<file path="src/rtl/fetch_sequencer.sv">
// fetch_sequencer: fetch/decode/execute sequencer with registered strobes.
// Define COND_JUMP_EN to enable the JZ/JNZ conditional jumps; otherwise opcodes 6/7 are illegal.
module fetch_sequencer #(
  parameter int ADDR_W  = 6,
  parameter int INSTR_W = 10
) (
  input  logic               clk,
  input  logic               rst,
  input  logic               run,
  input  logic [INSTR_W-1:0] instr,
  input  logic               mem_ready,
  input  logic               zero,
  output logic               mem_rd,
  output logic               data_rd,
  output logic               data_wr,
  output logic [ADDR_W-1:0]  data_add,
  output logic [1:0]         alu_op,
  output logic               alu_en,
  output logic               pc_inc,
  output logic               jmp,
  output logic [ADDR_W-1:0]  jmp_add,
  output logic               halted,
  output logic               illegal
);
  typedef enum logic [2:0] {IDLE, FETCH, DECODE, EXEC, MEMWAIT, HALT} state_t;
  localparam logic [3:0] OP_NOP = 4'h0, OP_LOAD = 4'h1, OP_STORE = 4'h2, OP_ADD = 4'h3,
                         OP_SUB = 4'h4, OP_JMP = 4'h5, OP_JZ = 4'h6, OP_JNZ = 4'h7, OP_HLT = 4'hF;
  state_t              state_q, state_d;
  logic [INSTR_W-1:0]  ir_q, ir_d;
  logic                armed_q, wb_q, wb_d;
  logic                mem_rd_q, mem_rd_d, data_rd_q, data_rd_d, data_wr_q, data_wr_d;
  logic [ADDR_W-1:0]   data_add_q, data_add_d, jmp_add_q, jmp_add_d;
  logic [1:0]          alu_op_q, alu_op_d;
  logic                alu_en_q, alu_en_d, pc_inc_q, pc_inc_d, jmp_q, jmp_d;
  logic                halted_q, halted_d, illegal_q, illegal_d;
  logic [3:0]          op;
  logic [ADDR_W-1:0]   operand;
  logic                is_cj, take, legal, is_mem, plain;
  assign op      = ir_q[INSTR_W-1 -: 4];
  assign operand = ir_q[ADDR_W-1:0];
`ifdef COND_JUMP_EN
  assign is_cj = op == OP_JZ || op == OP_JNZ;
`else
  assign is_cj = 1'b0;
`endif
  assign take   = op == OP_JMP || (is_cj && (op == OP_JZ ? zero : !zero));
  assign legal  = op <= OP_JMP || op == OP_HLT || is_cj;
  assign is_mem = op == OP_LOAD || op == OP_STORE;
  assign plain  = op == OP_NOP || op == OP_ADD || op == OP_SUB || !legal || (is_cj && !take);
  always_comb begin
    state_d    = state_q;
    ir_d       = ir_q;
    wb_d       = 1'b0;
    mem_rd_d   = 1'b0;
    data_rd_d  = 1'b0;
    data_wr_d  = 1'b0;
    data_add_d = '0;
    alu_op_d   = 2'b00;
    alu_en_d   = 1'b0;
    pc_inc_d   = 1'b0;
    jmp_d      = 1'b0;
    jmp_add_d  = '0;
    halted_d   = 1'b0;
    illegal_d  = 1'b0;
    case (state_q)
      IDLE: begin
        state_d  = (run && armed_q) ? FETCH : IDLE;
        mem_rd_d = run && armed_q;
      end
      FETCH: begin
        state_d  = mem_ready ? DECODE : FETCH;
        ir_d     = mem_ready ? instr : ir_q;
        mem_rd_d = !mem_ready;
      end
      DECODE: begin
        state_d    = EXEC;
        data_rd_d  = op == OP_LOAD;
        data_wr_d  = op == OP_STORE;
        data_add_d = is_mem ? operand : '0;
        alu_en_d   = op == OP_ADD || op == OP_SUB;
        alu_op_d   = op == OP_ADD ? 2'b01 : op == OP_SUB ? 2'b10 : 2'b00;
        pc_inc_d   = plain;
        jmp_d      = take;
        jmp_add_d  = take ? operand : '0;
        illegal_d  = !legal;
      end
      EXEC: begin
        state_d    = is_mem ? MEMWAIT : op == OP_HLT ? HALT : run ? FETCH : IDLE;
        mem_rd_d   = !is_mem && op != OP_HLT && run;
        data_rd_d  = data_rd_q;
        data_wr_d  = data_wr_q;
        data_add_d = data_add_q;
        halted_d   = op == OP_HLT;
      end
      MEMWAIT: begin
        // wb_q marks the single completion cycle that carries pc_inc
        state_d    = wb_q ? (run ? FETCH : IDLE) : MEMWAIT;
        mem_rd_d   = wb_q && run;
        wb_d       = !wb_q && mem_ready;
        pc_inc_d   = !wb_q && mem_ready;
        alu_en_d   = !wb_q && mem_ready && data_rd_q;
        data_rd_d  = !wb_q && !mem_ready && data_rd_q;
        data_wr_d  = !wb_q && !mem_ready && data_wr_q;
        data_add_d = (!wb_q && !mem_ready) ? data_add_q : '0;
      end
      HALT: halted_d = 1'b1;
      default: state_d = IDLE;
    endcase
  end
  always_ff @(posedge clk or negedge rst) begin
    if (!rst) begin
      state_q    <= IDLE;
      ir_q       <= '0;
      armed_q    <= 1'b0;
      wb_q       <= 1'b0;
      mem_rd_q   <= 1'b0;
      data_rd_q  <= 1'b0;
      data_wr_q  <= 1'b0;
      data_add_q <= '0;
      alu_op_q   <= 2'b00;
      alu_en_q   <= 1'b0;
      pc_inc_q   <= 1'b0;
      jmp_q      <= 1'b0;
      jmp_add_q  <= '0;
      halted_q   <= 1'b0;
      illegal_q  <= 1'b0;
    end else begin
      state_q    <= state_d;
      ir_q       <= ir_d;
      armed_q    <= 1'b1;
      wb_q       <= wb_d;
      mem_rd_q   <= mem_rd_d;
      data_rd_q  <= data_rd_d;
      data_wr_q  <= data_wr_d;
      data_add_q <= data_add_d;
      alu_op_q   <= alu_op_d;
      alu_en_q   <= alu_en_d;
      pc_inc_q   <= pc_inc_d;
      jmp_q      <= jmp_d;
      jmp_add_q  <= jmp_add_d;
      halted_q   <= halted_d;
      illegal_q  <= illegal_d;
    end
  end
  assign mem_rd   = mem_rd_q;
  assign data_rd  = data_rd_q;
  assign data_wr  = data_wr_q;
  assign data_add = data_add_q;
  assign alu_op   = alu_op_q;
  assign alu_en   = alu_en_q;
  assign pc_inc   = pc_inc_q;
  assign jmp      = jmp_q;
  assign jmp_add  = jmp_add_q;
  assign halted   = halted_q;
  assign illegal  = illegal_q;
endmodule

</file>
<file path="config.mk">
export PLATFORM = ihp-sg13g2
export DESIGN_NAME = fetch_sequencer
export DESIGN_NICKNAME = d
export VERILOG_FILES = /design/src/rtl/fetch_sequencer.sv
export SDC_FILE = /design/constraint.sdc
export NUM_CORES = 1
export LEC_CHECK = 0
export ABC_AREA = 1
export ABC_CLOCK_PERIOD_IN_PS = 2100
export BUFFER_PORTS_ARGS = -buffer_cell sg13g2_buf_2
export CAP_MARGIN = 15
export CORE_UTILIZATION = 50
export CTS_CLUSTER_SIZE = 7
export DETAILED_ROUTE_END_ITERATION = 10
export PLACE_DENSITY = 0.77
export SYNTH_ARGS = -nofsm -noshare
export SYNTH_HDL_FRONTEND = slang
export SYNTH_SLANG_ARGS = --single-unit
</file>
<file path="constraint.sdc">
create_clock -name clk -period 2.1 [get_ports clk]
set_input_delay 0.42 -clock clk [delete_from_list [all_inputs] [get_ports clk]]
set_output_delay 0.42 -clock clk [all_outputs]
set_load 0.03 [all_outputs]
</file>
# Word level (Yosys, flattened, before mapping)

Cells that the tools add are included.

Order comparisons: 1
Equality and inequality tests: 13
Multiplexer cells: 24
Bitwise logic cells: 1
Reduce and logical (&&, ||, !) cells: 23

Operators with widths:

| kind                                                | count |
|---|---|
| 2-to-1 mux 6 bit                                    | 4 |
| one-hot mux 3 bit (6 select lines)                  | 1 |
| one-hot mux 6 bit (3 select lines)                  | 1 |
| logical AND 1 bit                                   | 9 |
| 2-to-1 mux 3 bit                                    | 3 |
| == test 4 x 2 -> 1 bit, second input constant       | 2 |
| == test 4 x 3 -> 1 bit, second input constant       | 2 |
| 2-to-1 mux 2 bit                                    | 4 |
| == test 3 x 2 -> 1 bit, second input constant       | 2 |
| == test 3 bit, second input constant                | 2 |
| logical OR 1 bit                                    | 6 |
| one-hot mux 1 bit (2 select lines)                  | 3 |
| one-hot mux 1 bit (3 select lines)                  | 2 |
| 2-to-1 mux 1 bit                                    | 5 |
| == test 4 x 1 -> 1 bit, second input constant       | 1 |
| == test 4 bit, second input constant                | 1 |
| <= comparator 4 x 3 -> 1 bit, second input constant | 1 |
| zero test 1 bit                                     | 4 |
| zero test 4 bit                                     | 1 |
| != test 4 bit, second input constant                | 1 |
| one-hot mux 1 bit (4 select lines)                  | 1 |
| AND reduction 2 bit                                 | 2 |
| == test 3 x 1 -> 1 bit, second input constant       | 1 |
| zero test 3 bit                                     | 1 |
| 2 further kinds                                     | 2 |

Flip-flop bits (word level): 37
Bits of input ports: 15
Output and inout bits: 22
Logic and storage cells: 77

# Logic depth before layout (Yosys ltp)

Gate-level depths: netlist of the first run.

Depth after elaboration: 6
Gate-level depth with buffers: 7
Mapped depth without buffers: 6

# Worst setup path after synthesis of the first run

Ideal clock, no wire load.

Kind: input-to-reg
From: input mem_ready
To: register ir_q[7]
Library setup time: 119 ps
Arrival time: 896 ps
Required time: 1981 ps
Slack: 1085 ps
Stages: 4
Path buffers: 2
Cell sequence: nand4_1 > buf_1 > buf_2 > mux2_1

Cells in the longest elaborated chain, start to end: 1

Ends and longest elaborated chain:

| item                                 | RTL line | source |
|---|---|---|
| start, declared                      | 11       | `input logic mem_ready,` |
| AND reduction 2 bit (no source line) | --       |  |
| end signal, assigned                 | 129      | `ir_q <= ir_d;` |
| end, declared                        | 29       | `logic [INSTR_W-1:0] ir_q, ir_d;` |

Every way passes these cells.
A chain may end at the register's enable or synchronous reset.

# Worst setup path after layout of the first run

From: register state_q[2]
To: register ir_q[5]

Cells in the longest elaborated chain, start to end: 2

Ends and longest elaborated chain:

| item                                 | RTL line | source |
|---|---|---|
| start, declared                      | 28       | `state_t state_q, state_d;` |
| start signal, assigned               | 128      | `state_q <= state_d;` |
| == test 3 x 1 -> 1 bit               | 65       | `case (state_q)` |
| AND reduction 2 bit (no source line) | --       |  |

Every way passes these cells.

==> results of run 1 <==
[worst min-delay path by stage]
stage / end / slack (ns) / depth (start not counted)
3_3_place_gp: data_add[1] / 0.27 / 2
6_report: data_add[5] / 0.29 / 2
5_1_grt: jmp_add[4] / 0.31 / 1
3_5_place_dp: data_add[5] / 0.28 / 2
4_1_cts: data_add[5] / 0.29 / 2
2_1_floorplan: jmp_add[0] / 0.27 / 1
[metal layers]
metal / global-route usage / vias up / wire length (um)
Metal1: - / 595 / -
Metal2: 0.1812 / 521 / 2863
Metal3: 0.07041 / 22 / 1789
Metal4: 0 / 0 / 79
Metal5: 0 / - / 0
[power by group through the flow]
| stage | Clock [mW] | Sequential, mW | Combinational (mW) |
|---|---|---|---|
| after floorplan | 0 | 1.30 | 0.253 |
| after global placement | 0 | 1.27 | 0.363 |
| after detailed placement | 0 | 1.28 | 0.381 |
| after CTS | 0.326 | 1.27 | 0.382 |
| after global routing | 0.354 | 1.29 | 0.420 |
| final | 0.317 | 1.27 | 0.381 |
[worst max-delay path, cell delays in order (launching register included)]
cell      delay [ns]
dfrbpq_1        0.26
inv_1           0.09
nand4_1         0.36
buf_1           0.25
mux2_1          0.17
[stage by stage]
step | setup slack, ns | hold slack (ns) | power, mW
finish | 0.8538 | 0.2870 | 1.970
global route | 0.7683 | 0.3064 | 2.060
CTS | 0.8543 | 0.2913 | 1.978
detailed placement | 0.6995 | 0.2783 | 1.663
global placement | 0.7238 | 0.2736 | 1.631
floorplan | 1.085 | 0.2675 | 1.548
[cell type report]
class,count,area share
clock buffer,9,0.04036
sequential,37,0.5600
inverter,14,0.02522
timing repair buffer,41,0.1115
clock inverter,3,0.005045
multi-input combinational,89,0.2556
tie,1,0.002242
[state kept, by name, summed over array words and instances, names as in the netlist]
register and flops:
ir_q 10, data_add 6, jmp_add 6, state_q 3, alu_op 2, alu_en 1, armed_q 1, data_rd 1
data_wr 1, halted 1, illegal 1, jmp 1, mem_rd 1, pc_inc 1, wb_q 1
[logic make-up after synthesis]
kind of cell           after synthesis  share of synthesized area
AND/OR/NAND/NOR                     74                     0.2215
flip-flops                          37                     0.6547
buffers and inverters               17                    0.04391
multiplexers                         8                    0.05242
AO/OA/AOI/OAI                        6                    0.01966
XOR/XNOR                             1                   0.005242
other                                1                   0.002621
[cell usage in the layout (no fill, tap or decap), drive strengths merged]
cell type / n
nand2: 37
dfrbpq: 37
xor2: 1
mux2: 8
nor2b: 6
buf: 50
tiehi: 1
inv: 17
o21ai: 2
nor2: 11
nand3b: 2
a21oi: 4
nand4: 6
nor3: 3
nand3: 9
==> metrics.md, run 1 <==
| Metric | Value |
|---|---|
| Status | `finished clean` |
| Antenna violations before repair | `0` |
| Synth cell types | `20` |
| Ports | `37` |
| CTS sink count | `37` |
| Final number of setup-violating endpoints | `0` |
| Max-cap violation count | `0` |
| Static leakage | `144.5 nW` |
| Worst-Skew Late Latency | `0.22 ns` |
| VDD IR max | `3.671 mV` |
| CTS Hold Bufs | `0` |
| Multi-input logic area | `827.4 um^2` |
| Crit. End Element | `flop` |
| Num CTS Buffers | `9` |
| H-tree Lvls | `3` |
| CTS Root Cell | `buf_4` |
| Final Non-Filler Cells | `194` |
| Clock buffer depth | `2` |
| Yosys top cell by area | `dfrbpq_1` |
| Critical Path RT | `2.20 ns` |
| Worst Tran Pin Value | `0.4110 ns` |
| Worst hold path type | `reg2reg` |
| Core box area | `0.005309 mm^2` |
| Sequential share of power | `0.646` |
| Antenna cells | `0` |
| Placement-stage cell area | `0.003090 mm^2` |
| Pre-Repair DR Iteration Count | `4` |
| Slew headroom | `0.8361` |
| Clock share of power | `0.161` |
| Initial core utilization | `0.5215` |
| Final Util | `0.6097` |
| # Taps | `0` |
| Layout area overhead | `16.91%` |
| Min-delay src | `data_add[5]` |
| Post-synth net total | `159` |
| Die Area | `0.01197 mm^2` |
| Max-fanout violation count | `0` |
| Max Transition Viols Final | `0` |
| Worst Setup Start Kind | `flop` |
| CTS tree | `built` |
| Clock transition at path regs | `0.04 ns` |
| Crit path capture | `ir_q[5]` |
| Via density | `5.866` |
| Int Pwr | `1.507 mW` |
| Reg area | `0.001813 mm^2` |
| Layout Skew | `0.004230 ns` |
| Final period utilization | `0.5934` |
| Mapped Area | `0.002769 mm^2` |
| CP Class | `reg2reg` |
| Number of synthesized register bits | `37` |
| Critical path fanouts, max | `8` |
| Layout cell share with drive strength beyond 1 | `0.2423` |
| Synth top area cells | `dfrbpq_1, nand2_1, mux2_1, nand3_1, nor2_1` |
| Wire per inst | `24.39 um` |
| Final Hold Vio Count | `0` |
| Total grt overflow | `0` |
| Cts repair resizes | `0` |
| Mapped Avg Cell Area | `19.23 um^2` |
| Design area | `0.003237 mm^2` |
| Sw Pwr | `462.4 uW` |
| RSZ-0062 raised after global routing | `no` |
| Power Dens Cells | `608.5 mW/mm^2` |
| Comb pwr share | `0.193` |
| Port buffer count | `35` |
| Final nets | `208` |
| Hpwl dp | `3.676 mm` |
| Crit path launch | `state_q[2]` |
| R2R setup slack | `0.85 ns` |
| Vias in the first global route | `1,120` |
| Vias | `1,138` |
| Top FF cell, synth | `dfrbpq_1` |
| Sw frac | `0.2348` |
| Rows | `19` |
| Setup TNS | `0 ns` |
| First-pass GRT wire length | `7.459 mm` |
| DRC Markers | `0` |
| Placed Cells incl. Taps | `182` |
| Die width | `109.4 um` |
| Sequential area share after synthesis | `0.6547` |
| Die Y | `109.4 um` |
| GPL Wtd Cong | `0.5125` |
| Synth warnings | `1` |
| Initial DRC count | `118` |
| Fin crit period | `1.246 ns` |
| F_max | `0.8025 GHz` |
| Filler cell count | `289` |
| Total wire length | `4.732 mm` |
| Largest net degree at the start of global routing | `9` |
| Synth cell count leaders | `dfrbpq_1, nand2_1, inv_1` |
| Antenna Nets Post-Route | `0` |
| R2R depth | `4` |
| Gate Count Post-Synth | `144` |
| Arrival time worst endpoint | `1.35 ns` |
| Yosys top cell area share | `0.6547` |
| GRT Total Usage | `0.05896` |
| Post-CTS Setup Inserts | `0` |
| R2r startpoint | `state_q[2]` |
| Reg-to-Reg End | `ir_q[5]` |
(Power assumes the default switching activity.)
==> run 2, diff against run 1 <==
- ABC_CLOCK_PERIOD_IN_PS: 2100 -> 1280
- clock period: 2.1 -> 1.28 ns (I/O delays scaled with it)
==> metrics.md, run 2 (synthesized netlist as in run 1, its figures left out) <==
| Metric | Value |
|---|---|
| Status | `finished clean` |
| Critical Path RT | `1.38 ns (-0.82 ns)` |
| CTS Root Cell | `buf_4` |
| Die Y | `109.4 um (unchanged)` |
| # Taps | `0 (unchanged)` |
| Die Area | `0.01197 mm^2 (unchanged)` |
| Vias in the first global route | `1,061 (-5.3%)` |
| F_max | `0.9774 GHz (+22%)` |
| Core box area | `0.005309 mm^2 (unchanged)` |
| Fin crit period | `1.023 ns (-0.2231 ns)` |
| Worst hold path type | `in2reg` |
| RSZ-0062 raised after global routing | `no` |
| Final number of setup-violating endpoints | `0 (unchanged)` |
| Antenna cells | `0 (unchanged)` |
| Crit-path cells | `nor3_2 -> nand2_1 -> nor2_2 -> nand2_1 -> nand2_1` |
| Initial DRC count | `54 (-54%)` |
| Final Hold Vio Count | `0 (unchanged)` |
| Pre-Repair DR Iteration Count | `4 (unchanged)` |
| Antenna violations before repair | `0 (unchanged)` |
| Via density | `5.655 (-3.6%)` |
| Metal4 WL | `155 um (+96%)` |
| Max-cap violation count | `0 (unchanged)` |
| Worst Tran Pin Value | `0.2355 ns (-0.1755 ns)` |
| H-tree Lvls | `3 (unchanged)` |
| Port buffer count | `35 (unchanged)` |
| Setup TNS | `0 ns (unchanged)` |
| Worst path slowest cell | `dfrbpq_1` |
| CP peak stage delay | `0.25 ns (-0.11 ns)` |
| WHS | `0.2212 ns (-0.06581 ns)` |
| Hpwl dp | `3.424 mm (-6.8%)` |
| Design area | `0.003259 mm^2 (+0.67%)` |
| Max FFs per register | `10 (unchanged)` |
| Max Transition Viols Final | `0 (unchanged)` |
| CTS tree | `built` |
| Layout area overhead | `17.69%` |
| First-pass GRT wire length | `6.940 mm (-7.0%)` |
| VDD IR max | `17.61 mV (+380%)` |
| GRT Total Usage | `0.05355 (-0.005415)` |
| CTS sink count | `37 (unchanged)` |
| Die width | `109.4 um (unchanged)` |
| Crit. End Element | `flop` |
| Wire per inst | `21.70 um (-11%)` |
| Cts repair resizes | `0 (unchanged)` |
| Rows | `19 (unchanged)` |
| Total grt overflow | `0 (unchanged)` |
| Pre-CTS WS | `0.2412 ns (-0.4583 ns)` |
| Final nets | `211 (+1.4%)` |
| Power Dens Cells | `983.8 mW/mm^2 (+62%)` |
| Num CTS Buffers | `9 (unchanged)` |
| Clock buffer depth | `2 (unchanged)` |
| Placement-stage cell area | `0.003112 mm^2 (+0.70%)` |
| Clock transition at path regs | `0.04 ns (about the same)` |
| Largest net degree at the start of global routing | `9 (unchanged)` |
| Initial core utilization | `0.5215 (unchanged)` |
| Slew headroom | `0.9061 (+0.06999)` |
| Static leakage | `148.4 nW (+2.7%)` |
| Crit path top cell by count | `nand2_1` |
| Ports | `37 (unchanged)` |
| Metal2 wire length | `2.455 mm (-14%)` |
| DRC Markers | `0 (unchanged)` |
| Layout Skew | `0.003241 ns (-0.0009891 ns)` |
| Final period utilization | `0.7993 (+0.2059)` |
| CTS Hold Bufs | `0 (unchanged)` |
| Vias | `1,114 (-2.1%)` |
| Final worst setup slack | `0.2569 ns (-0.5969 ns)` |
| Commonest cells after routing, fill and taps aside | `nand2_1, dfrbpq_1, buf_2` |
| WL Metal3 | `1.626 mm (-9.1%)` |
| Antenna Nets Post-Route | `0 (unchanged)` |
| Placed Cells incl. Taps | `185 (+1.6%)` |
| Total wire length | `4.274 mm (-9.7%)` |
| Top reg by flops | `ir_q` |
| Worst-Skew Late Latency | `0.21 ns (about the same)` |
| Final Non-Filler Cells | `197 (+1.5%)` |
| Post-CTS Setup Inserts | `0 (unchanged)` |
| Arrival time worst endpoint | `1.12 ns (-0.23 ns)` |
| GPL Wtd Cong | `0.5132 (+0.14%)` |
| Max-fanout violation count | `0 (unchanged)` |
| Critical path fanouts, max | `8 (unchanged)` |
| Worst Setup Start Kind | `flop` |
| Layout cell share with drive strength beyond 1 | `0.2386 (-0.003689)` |
| CP Class | `reg2reg` |
run 2: cell count changes in the layout (fill, tap and decap cells not counted), sizes merged:
cell / change
buf: +3
run 2: worst paths after layout:
check | startpoint | endpoint | slack (ns) | depth (start not counted)
min in group asynchronous | rst | jmp | 0.28 | 1
hold reg to reg | data_add[0] | data_add[0] | 0.28 | 2
setup reg to reg | state_q[2] | data_add[1] | 0.26 | 5
setup / recovery | state_q[2] | data_add[1] | 0.26 | 5
hold / removal | instr[9] | ir_q[9] | 0.22 | 3
max in group asynchronous | rst | data_add[0] | 0.72 | 2
run 2: layout make-up:
cell class              count  area [um^2]
clock buffers               9        130.6
clock inverters             3        16.33
fillers                   259         2050
inverters                  14        81.65
multi-input cells          89        827.4
flip-flops and latches     37         1813
tie cells                   1        7.258
repair buffers             44        382.8
run 2: metal layers:
layer,up-vias,global-route usage,part of all wire
Metal3,31,0.07130,0.38
Metal2,480,0.1546,0.57
Metal1,599,-,-
Metal5,-,0,0.0084
Metal4,4,0,0.036
run 2: where the power goes:
| part | internal [mW] | switching [mW] | total (mW) |
|---|---|---|---|
| clock | 0.264 | 0.236 | 0.500 |
| sequential | 1.93 | 0.147 | 2.08 |
| combinational | 0.279 | 0.344 | 0.624 |
run 2: critical path, delay by kind of cell (launching register included):
kind             cells  cell delay [ns]
and+or+nand+nor      5             0.67
DFF                  1             0.25
run 2: through the flow:
stage | power (mW) | utilization
after floorplan | 2.539 | -
after global placement | 2.686 | 0.5861
after detailed placement | 2.728 | 0.5861
after CTS | 3.223 | 0.6138
after global routing | 3.359 | 0.6138
final | 3.206 | 0.6138
==> run 3, diff against run 2 <==
- ABC_CLOCK_PERIOD_IN_PS: 1280 -> 1000
- clock period: 1.28 -> 1 ns (I/O delays scaled with it)
==> metrics.md, run 3 (synthesized netlist as in run 1, its figures left out) <==
| Metric | Value |
|---|---|
| Status | `finished clean` |
| Sw frac | `0.2321 (+0.005102)` |
| Worst Setup Start Kind | `flop` |
| Top reg by flops | `ir_q` |
| Pwr Total | `4.168 mW (+30%)` |
| Crit-path cells | `inv_4 -> nor3_2 -> buf_1 -> nand4_1 -> nand2_1` |
| H-tree Lvls | `3 (unchanged)` |
| GPL Wtd Cong | `0.5132 (unchanged)` |
| CP peak stage delay | `0.23 ns (-0.02 ns)` |
| Wire per inst | `22.36 um (+3.1%)` |
| Final number of setup-violating endpoints | `0 (unchanged)` |
| Hpwl dp | `3.533 mm (+3.2%)` |
| DRC Markers | `0 (unchanged)` |
| F_max | `1.066 GHz (+9.1%)` |
| R2R depth | `5 (unchanged)` |
| Int Pwr | `3.201 mW (+29%)` |
| Antenna Nets Post-Route | `0 (unchanged)` |
| Max Transition Viols Final | `0 (unchanged)` |
| Clock buffer depth | `2 (unchanged)` |
| Port buffer count | `35 (unchanged)` |
| Pre-CTS WS | `0.02096 ns (-0.2202 ns)` |
| GRT Total Usage | `0.05406 (+0.0005157)` |
| Via density | `5.612 (-0.76%)` |
| Worst hold path type | `in2reg` |
| Filler cell count | `256 (-1.2%)` |
| Core box area | `0.005309 mm^2 (unchanged)` |
| Static leakage | `146.2 nW (-1.5%)` |
| Antenna cells | `0 (unchanged)` |
| Final period utilization | `0.9381 (+0.1389)` |
| Design area | `0.003308 mm^2 (+1.5%)` |
| Critical Path RT | `1.09 ns (-0.29 ns)` |
| CTS sink count | `37 (unchanged)` |
| Max-cap violation count | `0 (unchanged)` |
| CTS Hold Bufs | `0 (unchanged)` |
| Max FFs per register | `10 (unchanged)` |
| Final Hold Vio Count | `0 (unchanged)` |
| Placement-stage cell area | `0.003135 mm^2 (+0.76%)` |
| Initial core utilization | `0.5215 (unchanged)` |
| Reg area | `0.001813 mm^2 (unchanged)` |
| Vias | `1,128 (+1.3%)` |
| Final worst setup slack | `0.06186 ns (-0.1951 ns)` |
| Min-delay src | `instr[6]` |
| # Taps | `0 (unchanged)` |
| RSZ-0062 raised after global routing | `yes` |
| Commonest non-fill, non-tap cell in the layout | `dfrbpq_1` |
| Crit. End Element | `flop` |
| Layout cell share with drive strength beyond 1 | `0.2587 (+0.02013)` |
| Die width | `109.4 um (unchanged)` |
| Final nets | `215 (+1.9%)` |
| Placed Cells incl. Taps | `188 (+1.6%)` |
| Layout area overhead | `19.46%` |
| Worst Tran Pin Value | `0.2125 ns (-0.02295 ns)` |
| Sw Pwr | `967.6 uW (+33%)` |
| R2r startpoint | `state_q[1]` |
| Fin crit period | `0.9381 ns (-0.08495 ns)` |
| Final Non-Filler Cells | `201 (+2.0%)` |
| CTS Root Cell | `buf_4` |
| First-pass GRT wire length | `7.063 mm (+1.8%)` |
| Rows | `19 (unchanged)` |
| Hold Path Cell Cnt | `3 (unchanged)` |
| Vias in the first global route | `1,120 (+5.6%)` |
| Pre-Repair DR Iteration Count | `4 (unchanged)` |
| Commonest cells after routing, fill and taps aside | `dfrbpq_1, buf_2, nand2_1` |
| Max-fanout violation count | `0 (unchanged)` |
| CP Class | `reg2reg` |
| Die Y | `109.4 um (unchanged)` |
| CTS tree | `built` |
| Setup TNS | `0 ns (unchanged)` |
| Total grt overflow | `0 (unchanged)` |
| Arrival time worst endpoint | `1.03 ns (-0.09 ns)` |
| Die Area | `0.01197 mm^2 (unchanged)` |
| Initial DRC count | `91 (+69%)` |
| R2R setup slack | `0.06 ns (-0.20 ns)` |
| Num CTS Buffers | `9 (unchanged)` |
| Clock share of power | `0.157 (about the same)` |
| Total wire length | `4.494 mm (+5.1%)` |
| Worst-Skew Late Latency | `0.21 ns (about the same)` |
| Reg-to-Reg End | `alu_en` |
| Largest net degree at the start of global routing | `9 (unchanged)` |
| Clock transition at path regs | `0.04 ns (about the same)` |
| VDD IR max | `11.55 mV (-34%)` |
| Antenna violations before repair | `0 (unchanged)` |
| Ports | `37 (unchanged)` |
| Hold Path End | `ir_q[6]` |
| Sequential share of power | `0.639 (-0.010)` |
| Comb pwr share | `0.204 (+0.009)` |
| Slew headroom | `0.9152 (+0.009153)` |
| Critical path fanouts, max | `5 (-3)` |
| Multi-input logic area | `838.3 um^2 (+1.3%)` |
| Worst path slowest cell | `dfrbpq_1` |
| Power Dens Cells | `1260 mW/mm^2 (+28%)` |
| Layout Skew | `0.002539 ns (-0.0007021 ns)` |
[run 3: cell types whose count changed in the layout (fill, tap and decap cells not counted)]
cell     before  now
buf_2        35   36
buf_1         9   11
nand2_1      37   35
nor2_1       10    9
nor2_2        1    2
buf_4         9   10
nand2_2       0    2
[run 3: final cells by class]
cell class,instances,share of cell area
Clock buffer,9,0.03950
Multi-Input combinational cell,89,0.2534
Inverter,14,0.02468
Sequential cell,37,0.5480
Tie cell,1,0.002194
Timing Repair Buffer,48,0.1273
Clock inverter,3,0.004937
[run 3: through the flow]
| step | utilization | hold slack (ns) |
|---|---|---|
| after floorplan | - | 0.2675 |
| after global placement | 0.5906 | 0.2743 |
| after detailed placement | 0.5906 | 0.2770 |
| after CTS | 0.6183 | 0.1621 |
| after global routing | 0.6230 | 0.1557 |
| final | 0.6230 | 0.1636 |
[run 3: worst max-delay path by stage]
stage	slack, ns	from	endpoint
floorplan	0.09	state_q[2]	jmp_add[0]
global placement	0.08	mem_ready	ir_q[9]
detailed placement	0.02	state_q[0]	data_add[3]
CTS	0.005	state_q[0]	data_add[3]
global route	-0.007	state_q[1]	alu_en
finish	0.06	state_q[1]	alu_en
[run 3: repair_timing]
action / in CTS / in global routing
endpoints found under the setup margin: 0 / 11
endpoints found under the hold margin: 0 / 0
setup buffers: 0 / 1
resized for setup: 0 / 5
[run 3: metal layers]
metal / wire length [um] / vias up / part of all wire / GRT usage
Metal1: - / 607 / - / -
Metal2: 2664 / 490 / 0.59 / 0.1570
Metal3: 1743 / 31 / 0.39 / 0.07130
Metal4: 87 / 0 / 0.019 / 0
Metal5: 0 / - / 0 / 0
[run 3: power groups by stage]
stage	registers, mW	logic (mW)	clock network (mW)
2_1_floorplan	2.72	0.530	0
3_3_place_gp	2.66	0.799	0
3_5_place_dp	2.68	0.832	0
4_1_cts	2.66	0.833	0.672
5_1_grt	2.69	0.928	0.726
6_report	2.66	0.850	0.654
[run 3: critical path, delay by kind of cell, from the launching register on]
kind / cells / cell delay (ns)
AND/OR/NAND/NOR: 3 / 0.38
buffers and inverters: 2 / 0.21
flip-flops: 1 / 0.23
